## src/rtl/carrier_freq_meas.sv

```systemverilog
// Carrier frequency meter: gates GATE_PERIODS hysteretic rising zero-crossings, then divides
// 2^(12+GATE_LOG2) by the gate length to recover the generator's 12-bit phase-step word.
module carrier_freq_meas #(
  parameter int                            DATA_WIDTH = 32,
  parameter int                            GATE_LOG2  = 4,
  parameter logic signed [DATA_WIDTH-1:0]  HYST       = 32'sd1048576,
  parameter int                            CNT_WIDTH  = 16,
  parameter int                            STEP_WIDTH = 10
) (
  input  logic                          clk,
  input  logic                          rst_n,
  input  logic                          en,
  input  logic signed [DATA_WIDTH-1:0]  sample_in,
  output logic [STEP_WIDTH-1:0]         step_est,
  output logic                          step_valid,
  output logic                          no_signal,
  output logic                          busy
);

  localparam int NUM_W        = 13 + GATE_LOG2;
  localparam int BIT_W        = $clog2(NUM_W);
  localparam int GATE_PERIODS = 1 << GATE_LOG2;

  localparam logic signed [DATA_WIDTH-1:0] HYST_NEG = -HYST;
  localparam logic [CNT_WIDTH-1:0]  CNT_MAX   = '1;
  localparam logic [NUM_W-1:0]      NUM_BASE  = NUM_W'(1 << (12 + GATE_LOG2));
  localparam logic [NUM_W-1:0]      STEP_MAX  = NUM_W'((1 << STEP_WIDTH) - 1);
  localparam logic [GATE_LOG2-1:0]  LAST_PER  = GATE_LOG2'(GATE_PERIODS - 1);
  localparam logic [BIT_W-1:0]      LAST_BIT  = BIT_W'(NUM_W - 1);

  typedef enum logic [2:0] {
    S_IDLE,
    S_WAIT,
    S_GATE,
    S_DIVIDE,
    S_DONE
  } state_t;

  state_t                 state;
  state_t                 state_nx;
  logic                   arm;
  logic                   arm_nx;
  logic                   ev;
  logic                   timeout;
  logic                   close_ev;
  logic [CNT_WIDTH-1:0]   counter;
  logic [GATE_LOG2-1:0]   periods;
  logic [CNT_WIDTH-1:0]   divisor;
  logic [NUM_W-1:0]       num;
  logic [CNT_WIDTH-1:0]   rem;
  logic [BIT_W-1:0]       bit_cnt;
  logic [CNT_WIDTH:0]     rem_sh;
  logic [CNT_WIDTH-1:0]   rem_nx;
  logic                   q_bit;

  // Arm below -HYST, fire at or above +HYST: noise inside the band cannot retrigger.
  always_comb begin
    ev     = arm && (sample_in >= HYST);
    arm_nx = arm;
    if (state == S_IDLE && !en) begin
      arm_nx = 1'b0;
    end else if (sample_in < HYST_NEG) begin
      arm_nx = 1'b1;
    end else if (ev) begin
      arm_nx = 1'b0;
    end
  end

  assign timeout  = (counter == CNT_MAX);
  assign close_ev = ev && (periods == LAST_PER);

  // One restoring step: shift the next numerator bit into the remainder, subtract if it fits.
  always_comb begin
    rem_sh = {rem, num[NUM_W-1]};
    q_bit  = 1'b0;
    rem_nx = rem_sh[CNT_WIDTH-1:0];
    if (rem_sh >= {1'b0, divisor}) begin
      q_bit  = 1'b1;
      rem_nx = CNT_WIDTH'(rem_sh - {1'b0, divisor});
    end
  end

  always_comb begin
    state_nx = state;
    if (!en) begin
      state_nx = S_IDLE;
    end else begin
      case (state)
        S_IDLE:   state_nx = S_WAIT;
        S_WAIT:   if (ev) state_nx = S_GATE;
        S_GATE: begin
          if (close_ev)     state_nx = S_DIVIDE;
          else if (timeout) state_nx = S_WAIT;
        end
        S_DIVIDE: if (bit_cnt == LAST_BIT) state_nx = S_DONE;
        S_DONE:   state_nx = S_WAIT;
        default:  state_nx = S_IDLE;
      endcase
    end
  end

  always_ff @(posedge clk or negedge rst_n) begin
    if (!rst_n) begin
      state <= S_IDLE;
    end else begin
      state <= state_nx;
    end
  end

  // step_valid is a single-cycle strobe with no back-pressure: step_est is valid in the
  // cycle step_valid is high and holds until the next strobe or reset.
  always_ff @(posedge clk or negedge rst_n) begin
    if (!rst_n) begin
      arm        <= 1'b0;
      counter    <= '0;
      periods    <= '0;
      divisor    <= '0;
      num        <= '0;
      rem        <= '0;
      bit_cnt    <= '0;
      step_est   <= '0;
      step_valid <= 1'b0;
      no_signal  <= 1'b0;
    end else begin
      arm        <= arm_nx;
      step_valid <= 1'b0;
      if (!en) begin
        counter <= '0;
        periods <= '0;
        bit_cnt <= '0;
      end else begin
        case (state)
          S_IDLE: counter <= '0;
          S_WAIT: begin
            if (ev) begin
              counter <= CNT_WIDTH'(1);
              periods <= '0;
            end else if (timeout) begin
              counter   <= '0;
              no_signal <= 1'b1;
            end else begin
              counter <= counter + 1'b1;
            end
          end
          S_GATE: begin
            if (close_ev) begin
              divisor <= counter;
              num     <= NUM_BASE + NUM_W'(counter >> 1);
              rem     <= '0;
              bit_cnt <= '0;
            end else if (timeout) begin
              counter   <= '0;
              no_signal <= 1'b1;
            end else begin
              counter <= counter + 1'b1;
              if (ev) periods <= periods + 1'b1;
            end
          end
          S_DIVIDE: begin
            num     <= {num[NUM_W-2:0], q_bit};
            rem     <= rem_nx;
            bit_cnt <= bit_cnt + 1'b1;
          end
          S_DONE: begin
            step_est   <= (num > STEP_MAX) ? STEP_MAX[STEP_WIDTH-1:0] : num[STEP_WIDTH-1:0];
            step_valid <= 1'b1;
            no_signal  <= 1'b0;
            counter    <= '0;
          end
          default: counter <= '0;
        endcase
      end
    end
  end

  assign busy = (state == S_GATE) || (state == S_DIVIDE);

endmodule

```

## config.mk

```make
export PLATFORM = asap7
export DESIGN_NAME = carrier_freq_meas
export DESIGN_NICKNAME = d
export VERILOG_FILES = /design/src/rtl/carrier_freq_meas.sv
export SDC_FILE = /design/constraint.sdc
export NUM_CORES = 1
export LEC_CHECK = 0
export ABC_AREA = 1
export BUFFER_PORTS_ARGS = -buffer_cell BUFx2_ASAP7_75t_R
export CORE_AREA = 1 1 14.5 14.7
export CORNER = WC
export DETAILED_ROUTE_END_ITERATION = 12
export DIE_AREA = 0 0 15.5 15.7
export PLACE_DENSITY = 0.85
export REMOVE_ABC_BUFFERS = 1
export SYNTH_ARGS = -nofsm -noshare
export SYNTH_HDL_FRONTEND = slang
export SYNTH_SLANG_ARGS = --single-unit
```

## constraint.sdc

```tcl
# times in ps, capacitances in fF
create_clock -name clk -period 1160 [get_ports clk]
set_input_delay 58 -clock clk [delete_from_list [all_inputs] [get_ports clk]]
set_output_delay 58 -clock clk [all_outputs]
set_load 0.5 [all_outputs]
```

==> summary.md, run 1 <==
| Metric | Value |
|---|---|
| Fin Hold WS | `-1.14 ps` |
| Slowest-stage cell, CP | `BUFx3` |
| Yosys warnings | `1` |
| Seq cells post-synth | `90` |
| Core ar. | `approximately 180 um2` |
| Cts repair resizes | `0` |
| GRT overflow | `0` |
| Final WL | `approximately 1.6 mm` |
| Ant diodes | `0` |
| Vias | `between 6000 and 7000` |
| Dpl cell area | `roughly 100 um2` |
| Asr flop ratio synth | `1.00` |
| Clock latency at the later pin of the worst-skew pair | `96 ps` |
| Total GRT Usage | `0.0837` |
| I/O Pins | `48` |
| Final non-filler cell area | `106 um2` |
| Postcts setup bufs | `0` |
| Fmax | `approximately 1.2 GHz` |
| Slew headroom | `0.227` |
| Most numerous cell in the Yosys netlist | `NAND2x1` |
| TritonCTS clock tree | `built` |
| Root Driver | `BUFx4` |
| Drt first pass iters | `4` |
| Nets@finish | `approximately 900` |
| Hold-fix buffers at CTS | `0` |
| Post-synthesis cell count | `751` |
| CP Data Arrival Time | `889 ps` |
| Critical path data required time | `~1200 ps` |
| Synth cell types | `35` |
| Initial DRC Count | `99` |
| Power density over the cells | `2760 nW/um2` |
| Final Hold Viols | `2` |
| FILL cells | `between 900 and 1000` |
| Fin crit period | `824 ps` |
| # DRC | `0` |
| First-pass GRT wire length | `~2.7 mm` |
| Cell family with most CP delay | `buffers and inverters` |
| Critical Path Fanout Max | `45` |
| Starting Density | `0.536` |
| Most used DFF post-synth | `DFFASRHQNx1` |
| Final setup TNS | `0 ps` |
| Die Ht | `15.7 um` |
| Vias per std cell | `between 6 and 7` |
| Cell chain of the critical path | `INVx2 -> NOR2x2 -> AND3x1 -> INVx2 -> OAI21x1 -> BUFx3 -> NOR2x1 -> AOI21x1` |
| Area Growth Syn to Fin | `8.50%` |
| Mean Syn Cell Area | `0.130 um2` |
| Area contributors post-synth | `DFFASRHQNx1, OAI21x1, NAND2x1` |
| Most frequent cells after synthesis | `NAND2x1, INVx1, DFFASRHQNx1` |
| Slew @ Worst Pin | `roughly 250 ps` |
| Share of the synthesized area in the top cell type | `0.351` |
| Failing checks | `negative hold slack` |
| Post-route ant nets | `0` |
| Cell mode on critical path | `INVx2` |
| Critical path startpoint category | `flip-flop` |
| Routability Congestion | `between 0.5 and 0.6` |
| Die extent in x | `approximately 16 um` |
| Worst reg2reg startpoint | `state[2]` |
| Synthesized area | `97.3 um2` |
| CTS buffer count | `9` |
| Clk slew on worst S/H paths | `approximately 40 ps` |
| CP bufs+invs | `3` |
| Sequential share of the synthesized area | `0.351` |
| Status | `finished with violations` |
| Static Leak | `1060 nW` |
| Slowest stage delay, CP | `151 ps` |
| Unrepaired setup endpoints after global routing | `false` |
| Layout cell share with drive strength beyond 1 | `0.168` |
| I/O Buffers | `27` |
| # rows | `50` |
| DIE AREA | `243 um2` |
| CTS Sinks | `90` |
| Setup Skew | `between 6 and 7 ps` |
| Final setup vio count | `0` |
| DPL Wire Length | `around 1.2 mm` |
| Critical Path Source | `state[2]` |
| Hold WC Path Type | `input pin to asynchronous set/reset pin` |
| Largest area contributor in the netlist | `DFFASRHQNx1` |
| Max VDD drop | `between 0.8 and 0.9 mV` |
| Routed wire length per instance | `1.69 um` |
| Number of global-route vias before repair | `about 5900` |
| Fin crit share | `0.710` |
| CTS Buffer Depth | `2` |
| Setup CP Type | `flip-flop to flip-flop` |
| CTS H-tree lvls | `3` |
| Max_cap viols | `0` |
| Largest net degree at the start of global routing | `60` |
| CP Capture Type | `flip-flop` |
| Max Slew Vio Count | `0` |
final cells by class:
| cell class | instances | area, um2 | share of cell area |
|---|---|---|---|
| Inverter | 111 | 4.97 | 0.0471 |
| Multi-Input combinational cell | 523 | 55.6 | 0.527 |
| Tap cell | 100 | 2.92 | 0.0276 |
| Clock buffer | 13 | 1.41 | 0.0134 |
| Sequential cell | 90 | 34.1 | 0.323 |
| Timing Repair Buffer | 31 | 2.30 | 0.0218 |
| Clock inverter | 3 | 0.277 | 0.00262 |
| Tie cell | 90 | 3.94 | 0.0373 |
logic make-up (layout without fill, tap and decap cells):
family          after synthesis  after routing  synth area share
compound gates              194            194             0.218
xor+xnor                     48             48            0.0791
flops                        90             90             0.351
other cells                   1             90          0.000450
fa+ha+maj                     2              2           0.00345
buf+inv                     137            158            0.0772
simple gates                279            279             0.271
flip-flops by register name, summed over array words and instances, names as in the netlist, 3 cells and up:
register and flops:
divisor 16, rem 16, step_est 10, periods 4
state 3, counter 16, bit_cnt 5, num 17
layer usage:
| layer | up-vias | global-route usage | wire length [um] |
|---|---|---|---|
| M7 | - | 0 | 0 |
| M6 | 0 | 0 | 0 |
| M5 | 0 | 0.0152 | 18 |
| M4 | 20 | 0.0220 | 126 |
| M3 | 235 | 0.176 | 856 |
| M2 | 3526 | 0.192 | 622 |
| M1 | 2505 | - | - |
worst reg2reg max path, delay by kind of cell, from the launching register on:
family                 cells  stage delay (ps)
AO/OA/AOI/OAI              2              118
buffers and inverters      3              295
flip-flops                 1              118
AND/OR/NAND/NOR            3              261
path summary, 6_finish.rpt:
| check | depth (start not counted) | end | slack, ps |
|---|---|---|---|
| worst min-delay path | 1 | rem[11] | -1 |
| min in group clk | 4 | arm | 7 |
| worst min register to register | 1 | bit_cnt[4] | 82 |
| worst max register to register | 8 | num[0] | 336 |
| worst max-delay path | 8 | num[0] | 336 |
| max in group asynchronous | 2 | divisor[12] | 939 |
report_power, final:
group	internal (mW)	total (mW)	switching [mW]
sequential	0.0838	0.101	0.0171
combinational	0.0588	0.148	0.0880
clock	0.0179	0.0425	0.0246
stage by stage:
stage | util | hold WS [ps] | power, mW | cells | worst slack (ps)
after floorplan | - | 29.8 | 0.228 | 814 | 123
after global placement | 0.572 | 81.6 | 0.248 | 945 | 349
after detailed placement | 0.572 | 82.4 | 0.250 | 945 | 344
after CTS | 0.582 | 2.24 | 0.292 | 961 | 339
after global routing | 0.582 | 1.01 | 0.303 | 961 | 298
final | 0.582 | -1.14 | 0.291 | 961 | 336
placed cells by master (no fill, tap or decap), drive strengths merged:
master	count
BUF	44
AND4	4
AND5	2
OAI22	1
TIEHI	90
AO21	58
NAND2	120
OR3	4
OR2	1
NOR2	94
INV	114
AOI21	32
DFFASRHQN	90
OAI21	88
AND2	13
OA21	3
FA	1
XNOR2	10
AOI22	1
AO22	1
NAND3	8
OA22	10
AND3	25
MAJ	1
OR4	2
NOR3	6
XOR2	38
Note: power is estimated with default switching activity, not from simulation.
==> run 2, diff against run 1 <==
--- a/config.mk
+++ b/config.mk
@@ -11,7 +11,7 @@
 export CORNER = WC
 export DETAILED_ROUTE_END_ITERATION = 12
 export DIE_AREA = 0 0 15.5 15.7
-export PLACE_DENSITY = 0.85
+export PLACE_DENSITY = 0.88
 export REMOVE_ABC_BUFFERS = 1
 export SYNTH_ARGS = -nofsm -noshare
 export SYNTH_HDL_FRONTEND = slang
==> constraint.sdc (replaced) <==
# times in ps, capacitances in fF
create_clock -name clk -period 740 [get_ports clk]
set_input_delay 37 -clock clk [delete_from_list [all_inputs] [get_ports clk]]
set_output_delay 37 -clock clk [all_outputs]
set_load 0.5 [all_outputs]
==> run 2 against run 1 <==
Against the previous run: the run now ends clean; critical path depth did not move; die area unchanged; largest power group unchanged; sequential share of layout area down 0.23 points; fmax is 36% higher; setup slack worse by 200 ps; critical path type unchanged; via count is 0.78% higher; first-iteration DRC count grew 95%.
==> summary.md, run 2 (synthesis results as in run 1) <==
| Metric | Value |
|---|---|
| Status | `finished clean` |
| Layout cell share with drive strength beyond 1 | `0.173 (+0.00480)` |
| DR WL M3 | `844 um (-1.4%)` |
| CTS Buffer Depth | `2 (unchanged)` |
| Most frequent cells in the layout | `NAND2x1, INVx1, DFFASRHQNx1, TIEHIx1` |
| Routability Congestion | `0.572 (-2.5%)` |
| Hold WC Path Type | `input pin to flip-flop` |
| WL M4 | `138 um (+9.5%)` |
| Setup Skew | `8.28 ps (+1.57 ps)` |
| Clock latency at the later pin of the worst-skew pair | `98 ps (+2 ps)` |
| Cell chain of the critical path | `INVx2 -> NOR2x2 -> AND3x2 -> INVx1 -> OAI21x1 -> BUFx5 -> NOR2x1 -> AOI21x1` |
| Worst hold start | `sample_in[22]` |
| Final WL | `1.60 mm (-1.2%)` |
| Slew @ Worst Pin | `242 ps (-5.45 ps)` |
| FILL cells | `932 (-0.96%)` |
| Dpl cell area | `104 um2 (about the same)` |
| Max VDD drop | `1.51 mV (+74%)` |
| Setup CP Type | `flip-flop to flip-flop` |
| Initial DRC Count | `193 (+95%)` |
| Starting Density | `0.536 (unchanged)` |
| Power density over the cells | `4320 nW/um2 (+57%)` |
| I/O Buffers | `27 (unchanged)` |
| I/O Pins | `48 (unchanged)` |
| TritonCTS clock tree | `built` |
| M2 WL | `600 um (-3.5%)` |
| Vias per std cell | `6.56 (+0.26%)` |
| Slowest stage delay, CP | `119 ps (-32 ps)` |
| CP Data Arrival Time | `672 ps (-217 ps)` |
| Critical path startpoint category | `flip-flop` |
| Final setup vio count | `0 (unchanged)` |
| Postcts setup bufs | `0 (unchanged)` |
| Root Driver | `BUFx4` |
| Nets@finish | `897 (+0.56%)` |
| Slew headroom | `0.244 (+0.0170)` |
| Critical Path Source | `state[2]` |
| Largest net degree at the start of global routing | `65 (+8.3%)` |
| Static Leak | `1070 nW (+1.0%)` |
| Final non-filler cell area | `106 um2 (+0.72%)` |
| Clk slew on worst S/H paths | `43 ps (+3 ps)` |
| Max Slew Vio Count | `0 (unchanged)` |
| Total GRT Usage | `0.0831 (-0.000572)` |
| CP Capture Type | `flip-flop` |
| Vias | `6335 (+0.78%)` |
| Fin crit period | `606 ps (-218 ps)` |
| Final Hold Viols | `0 (-2)` |
| Fmax | `1.65 GHz (+36%)` |
| Core ar. | `182 um2 (unchanged)` |
| Fin crit share | `0.818 (+0.108)` |
| # rows | `50 (unchanged)` |
| Drt first pass iters | `4 (unchanged)` |
| Unrepaired setup endpoints after global routing | `false` |
| Pre-CTS setup slack | `145 ps (-199 ps)` |
| Critical path data required time | `807 ps (-419 ps)` |
| Number of global-route vias before repair | `5999 (+1.1%)` |
| CTS buffer count | `9 (unchanged)` |
| Most common cell after layout, fill and taps aside | `NAND2x1` |
| DPL Wire Length | `1.19 mm (-3.3%)` |
| DIE AREA | `243 um2 (unchanged)` |
| Reg with most FFs | `num` |
| Critical Path Fanout Max | `64 (+42%)` |
| Slowest-stage cell, CP | `BUFx5` |
| First-pass GRT wire length | `2.70 mm (about the same)` |
| Max_cap viols | `0 (unchanged)` |
| Ant diodes | `0 (unchanged)` |
| Fin Hold WS | `8.25 ps (+9.39 ps)` |
| Routed wire length per instance | `1.66 um (-1.7%)` |
| CTS H-tree lvls | `3 (unchanged)` |
| GRT overflow | `0 (unchanged)` |
| Final worst slack | `134 ps (-202 ps)` |
| Largest register FFs | `17 (unchanged)` |
| Worst reg2reg startpoint | `state[2]` |
| Die extent in x | `15.5 um (unchanged)` |
| Post-route ant nets | `0 (unchanged)` |
| Area Growth Syn to Fin | `9.28%` |
| Total power | `0.459 mW (+58%)` |
| Cts repair resizes | `0 (unchanged)` |
| CTS Sinks | `90 (unchanged)` |
| # DRC | `0 (unchanged)` |
| Die Ht | `15.7 um (unchanged)` |
run 2: layer usage:
metal  up-vias  track usage  part of all wire
M4          24       0.0234             0.086
M1        2515            -                 -
M6           0            0                 0
M7           -            0                 0
M3         272        0.176              0.53
M2        3524        0.190              0.37
M5           0       0.0132             0.012
run 2: timing repair:
action / 4_1_cts / 5_1_grt
endpoints found under the hold margin: 56 / 0
hold buffers: 5 / 0
endpoints found under the setup margin: 0 / 0
run 2: through the flow:
step | TNS (ps) | std cells | utilization
floorplan | -7914 | 814 | -
global placement | 0 | 945 | 0.572
detailed placement | 0 | 945 | 0.572
CTS | 0 | 966 | 0.586
global route | 0 | 966 | 0.586
finish | 0 | 966 | 0.586
run 2: critical path: cells and delay by family (launching register included):
family | cells | cell delay [ps]
buf+inv | 3 | 195
simple gates | 3 | 183
flops | 1 | 119
compound gates | 2 | 62
run 2: path summary, 6_finish.rpt:
check / end / slack [ps] / depth (start not counted)
worst max-delay path: num[0] / 134 / 8
worst min-delay path: arm / 8 / 4
worst max register to register: num[0] / 134 / 8
worst min register to register: num[7] / 81 / 1
max in group asynchronous: step_est[6] / 534 / 4
min in group asynchronous: rem[12] / 13 / 3
run 2: power breakdown:
part | switching (mW) | internal, mW | total, mW
Sequential | 0.0262 | 0.131 | 0.158
Combinational | 0.138 | 0.0924 | 0.231
Clock | 0.0420 | 0.0289 | 0.0710
Total | 0.206 | 0.253 | 0.459
run 2: area by class of cell:
| type | instances | area, um2 | area share |
|---|---|---|---|
| multi-input cells | 523 | 55.6 | 0.523 |
| flip-flops and latches | 90 | 34.1 | 0.321 |
| inverters | 111 | 4.97 | 0.0468 |
| tie cells | 90 | 3.94 | 0.0370 |
| well taps | 100 | 2.92 | 0.0274 |
| repair buffers | 36 | 2.71 | 0.0255 |
| clock buffers | 11 | 1.30 | 0.0122 |
| clock inverters | 5 | 0.744 | 0.00699 |
==> run 3, diff against run 2 <==
--- a/config.mk
+++ b/config.mk
@@ -5,13 +5,13 @@
 export SDC_FILE = /design/constraint.sdc
 export NUM_CORES = 1
 export LEC_CHECK = 0
-export ABC_AREA = 1
+export ABC_AREA = 0
 export BUFFER_PORTS_ARGS = -buffer_cell BUFx2_ASAP7_75t_R
-export CORE_AREA = 1 1 14.5 14.7
+export CORE_AREA = 1 1 13.3 13.5
 export CORNER = WC
 export DETAILED_ROUTE_END_ITERATION = 12
-export DIE_AREA = 0 0 15.5 15.7
-export PLACE_DENSITY = 0.88
+export DIE_AREA = 0 0 14.3 14.5
+export PLACE_DENSITY = 0.89
 export REMOVE_ABC_BUFFERS = 1
 export SYNTH_ARGS = -nofsm -noshare
 export SYNTH_HDL_FRONTEND = slang
==> constraint.sdc (replaced) <==
# times in ps, capacitances in fF
create_clock -name clk -period 520 [get_ports clk]
set_input_delay 26 -clock clk [delete_from_list [all_inputs] [get_ports clk]]
set_output_delay 26 -clock clk [all_outputs]
set_load 0.5 [all_outputs]
==> run 3 against run 2 <==
Against the previous run: non-clock buffer count is 125 higher; register-to-register slack got worse by 160 ps; synthesized cell count fell by 23%; the flow now finishes with violations (negative setup slack); critical path depth is 3 higher; critical endpoint is now rem[12]; cell area shrank 5.6%; critical path type unchanged; via count grew 3.9%.
==> summary.md, run 3 <==
| Metric | Value |
|---|---|
| Status | `finished with violations` |
| Pre-CTS setup slack | `-45.5 ps (-191 ps)` |
| CP Data Arrival Time | `619 ps (-53 ps)` |
| Worst hold start | `en` |
| Layout Cells excl Fill | `898 (-7.0%)` |
| Most numerous cell in the Yosys netlist | `DFFASRHQNx1` |
| Ant diodes | `0 (unchanged)` |
| # rows | `46 (-8.0%)` |
| Area contributors post-synth | `DFFASRHQNx1, XNOR2x2, AO21x1` |
| Fin crit share | `1.05 (+0.233)` |
| Slew headroom | `0.368 (+0.124)` |
| Layout cell share with drive strength beyond 1 | `0.382 (+0.209)` |
| Max_cap viols | `0 (unchanged)` |
| Largest register FFs | `17 (unchanged)` |
| Placed cells | `852 (-9.8%)` |
| Max Slew Vio Count | `0 (unchanged)` |
| Mean Syn Cell Area | `0.142 um2 (+9.4%)` |
| Static Leak | `1200 nW (+12%)` |
| Die extent in x | `14.3 um (-7.7%)` |
| Vias per std cell | `7.33 (+12%)` |
| DIE AREA | `207 um2 (-15%)` |
| Routed wire length per instance | `2.01 um (+21%)` |
| First-pass GRT wire length | `2.84 mm (+5.3%)` |
| Critical path startpoint category | `flip-flop` |
| TritonCTS clock tree | `built` |
| Fin crit period | `547 ps (-58.7 ps)` |
| Critical Path Source | `divisor[0]` |
| Final Hold Viols | `0 (unchanged)` |
| Die Ht | `14.5 um (-7.6%)` |
| Dpl cell area | `95.4 um2 (-8.2%)` |
| Vias | `6579 (+3.9%)` |
| Final worst slack | `-26.8 ps (-161 ps)` |
| Final setup vio count | `21 (+21)` |
| Initial DRC Count | `199 (+3.1%)` |
| Failing checks | `negative setup slack` |
| Root Driver | `BUFx4` |
| Final non-filler cell area | `100 um2 (-5.6%)` |
| GRT overflow | `0 (unchanged)` |
| Starting Density | `0.536 (about the same)` |
| Number of global-route vias before repair | `6032 (+0.55%)` |
| Multi-input gate area | `42.1 um2 (-24%)` |
| FILL cells | `610 (-35%)` |
| Core ar. | `152 um2 (-16%)` |
| Share of the synthesized area in the top cell type | `0.418 (+0.0673)` |
| Post-synthesis cell count | `576 (-23%)` |
| Drt first pass iters | `4 (unchanged)` |
| Seq cells post-synth | `90 (unchanged)` |
| Reg with most FFs | `num` |
| Total power | `0.542 mW (+18%)` |
| CP Capture Type | `flip-flop` |
| Largest area contributor in the netlist | `DFFASRHQNx1` |
| Hold WC Path Type | `input pin to flip-flop` |
| I/O Pins | `48 (unchanged)` |
| Nets@finish | `837 (-6.7%)` |
| Final WL | `1.80 mm (+12%)` |
| Critical path data required time | `592 ps (-214 ps)` |
| Register Area | `34.1 um2 (unchanged)` |
| Sequential share of the synthesized area | `0.418 (+0.0673)` |
| M2 WL | `518 um (-14%)` |
| CTS Buffer Depth | `2 (unchanged)` |
| Total GRT Usage | `0.104 (+0.0210)` |
| CTS H-tree lvls | `3 (unchanged)` |
| Critical Path Fanout Max | `7 (-89%)` |
| Synth cell types | `46 (+31%)` |
| WL M4 | `258 um (+87%)` |
| Setup Skew | `9.37 ps (+1.09 ps)` |
| Largest net degree at the start of global routing | `57 (-12%)` |
| Clk slew on worst S/H paths | `41 ps (-3 ps)` |
| Slew @ Worst Pin | `202 ps (-39.7 ps)` |
| Worst reg2reg startpoint | `divisor[0]` |
| DPL Wire Length | `1.30 mm (+9.7%)` |
| Most used DFF post-synth | `DFFASRHQNx1` |
| CTS Sinks | `90 (unchanged)` |
| DR WL M3 | `979 um (+16%)` |
| Unrepaired setup endpoints after global routing | `true` |
| Post-route ant nets | `0 (unchanged)` |
| Yosys warnings | `1 (unchanged)` |
| CTS buffer count | `9 (unchanged)` |
| Asr flop ratio synth | `1.00 (unchanged)` |
| # DRC | `0 (unchanged)` |
| Most common cell after layout, fill and taps aside | `BUFx2` |
| Clock latency at the later pin of the worst-skew pair | `100 ps (+2 ps)` |
| Routability Congestion | `0.588 (+2.7%)` |
| Setup CP Type | `flip-flop to flip-flop` |
| Most frequent cells after synthesis | `DFFASRHQNx1, INVx1, AO21x1` |
| Synthesized area | `81.6 um2 (-16%)` |
| Max VDD drop | `1.63 mV (+8.1%)` |
| Power density over the cells | `5400 nW/um2 (+25%)` |
| Area Growth Syn to Fin | `23.0%` |
| Most frequent cells in the layout | `BUFx2, DFFASRHQNx1, TIEHIx1` |
| Fmax | `1.83 GHz (+11%)` |
| I/O Buffers | `27 (unchanged)` |
==> run 3: cell count changes in the layout (fill, tap and decap cells not counted), moves of 16 or more <==
| cell | previous run | this run |
|---|---|---|
| BUFx2 | 33 | 141 |
| NOR2x1 | 88 | 6 |
| OAI21x1 | 88 | 11 |
| NAND2x1 | 116 | 41 |
| INVx1 | 103 | 63 |
| XOR2x2 | 38 | 5 |
| OA211x2 | 0 | 25 |
| OR3x1 | 4 | 27 |
| AND3x1 | 21 | 37 |
==> run 3: path summary, 6_finish.rpt <==
path	to	slack, ps	cells after the start
max in group asynchronous	divisor[15]	355	4
min in group asynchronous	counter[10]	10	3
max	rem[12]	-27	11
min reg2reg	step_est[8]	84	1
max reg2reg	rem[12]	-27	11
min	state[0]	8	4
==> run 3: metal layers <==
metal  GRT usage  share of wire
M7             0              0
M6             0         0.0017
M5        0.0227          0.023
M4        0.0274           0.14
M3         0.232           0.54
M2         0.221           0.29
==> run 3: cells by family after synthesis <==
family / after synthesis / synth area share
simple gates: 180 / 0.202
other cells: 1 / 0.000536
fa+ha+maj: 6 / 0.0105
xor+xnor: 32 / 0.0632
flops: 90 / 0.418
compound gates: 164 / 0.234
buf+inv: 103 / 0.0709
==> run 3: final cells by class <==
type | instances | share of cell area
clock buffer | 10 | 0.00988
clock inverter | 6 | 0.0102
inverter | 65 | 0.0286
multi-input combinational | 384 | 0.420
sequential | 90 | 0.340
tap | 92 | 0.0267
tie | 90 | 0.0392
timing repair buffer | 161 | 0.126
==> run 3: critical path: stages (launching register included) <==
cell	delay [ps]
DFFASRHQNx1	95
INVx1	22
AND2x2	36
FAx1	37
AO21x1	41
AO32x1	42
AND2x4	38
AOI211x1	27
OR4x1	61
AO22x1	43
XNOR2x2	43
AO32x1	36
==> run 3: through the flow <==
step           setup TNS (ps)   util  hold WS [ps]
2_1_floorplan           -4766      -         -2.25
3_3_place_gp             -182  0.627          82.7
3_5_place_dp             -370  0.627          84.8
4_1_cts                  -106  0.651          2.06
5_1_grt                  -463  0.659          5.27
6_report                 -215  0.659          7.80
==> run 3: power by group <==
| part | internal (mW) | switching (mW) | leakage [nW] | total [mW] |
|---|---|---|---|---|
| sequential | 0.179 | 0.0284 | 201 | 0.207 |
| clock | 0.0319 | 0.0608 | 25.7 | 0.0928 |
| combinational | 0.120 | 0.121 | 969 | 0.241 |
| total | 0.330 | 0.210 | 1200 | 0.542 |
==> run 3: what timing repair did <==
action / in CTS / in global routing
hold buffers: 4 / 1
setup buffers: 10 / 13
gates resized for setup: 15 / 8
cloned: 2 / 0
setup endpoints to repair: 38 / 47
hold endpoints to repair: 69 / 1
pin swaps: 24 / 23
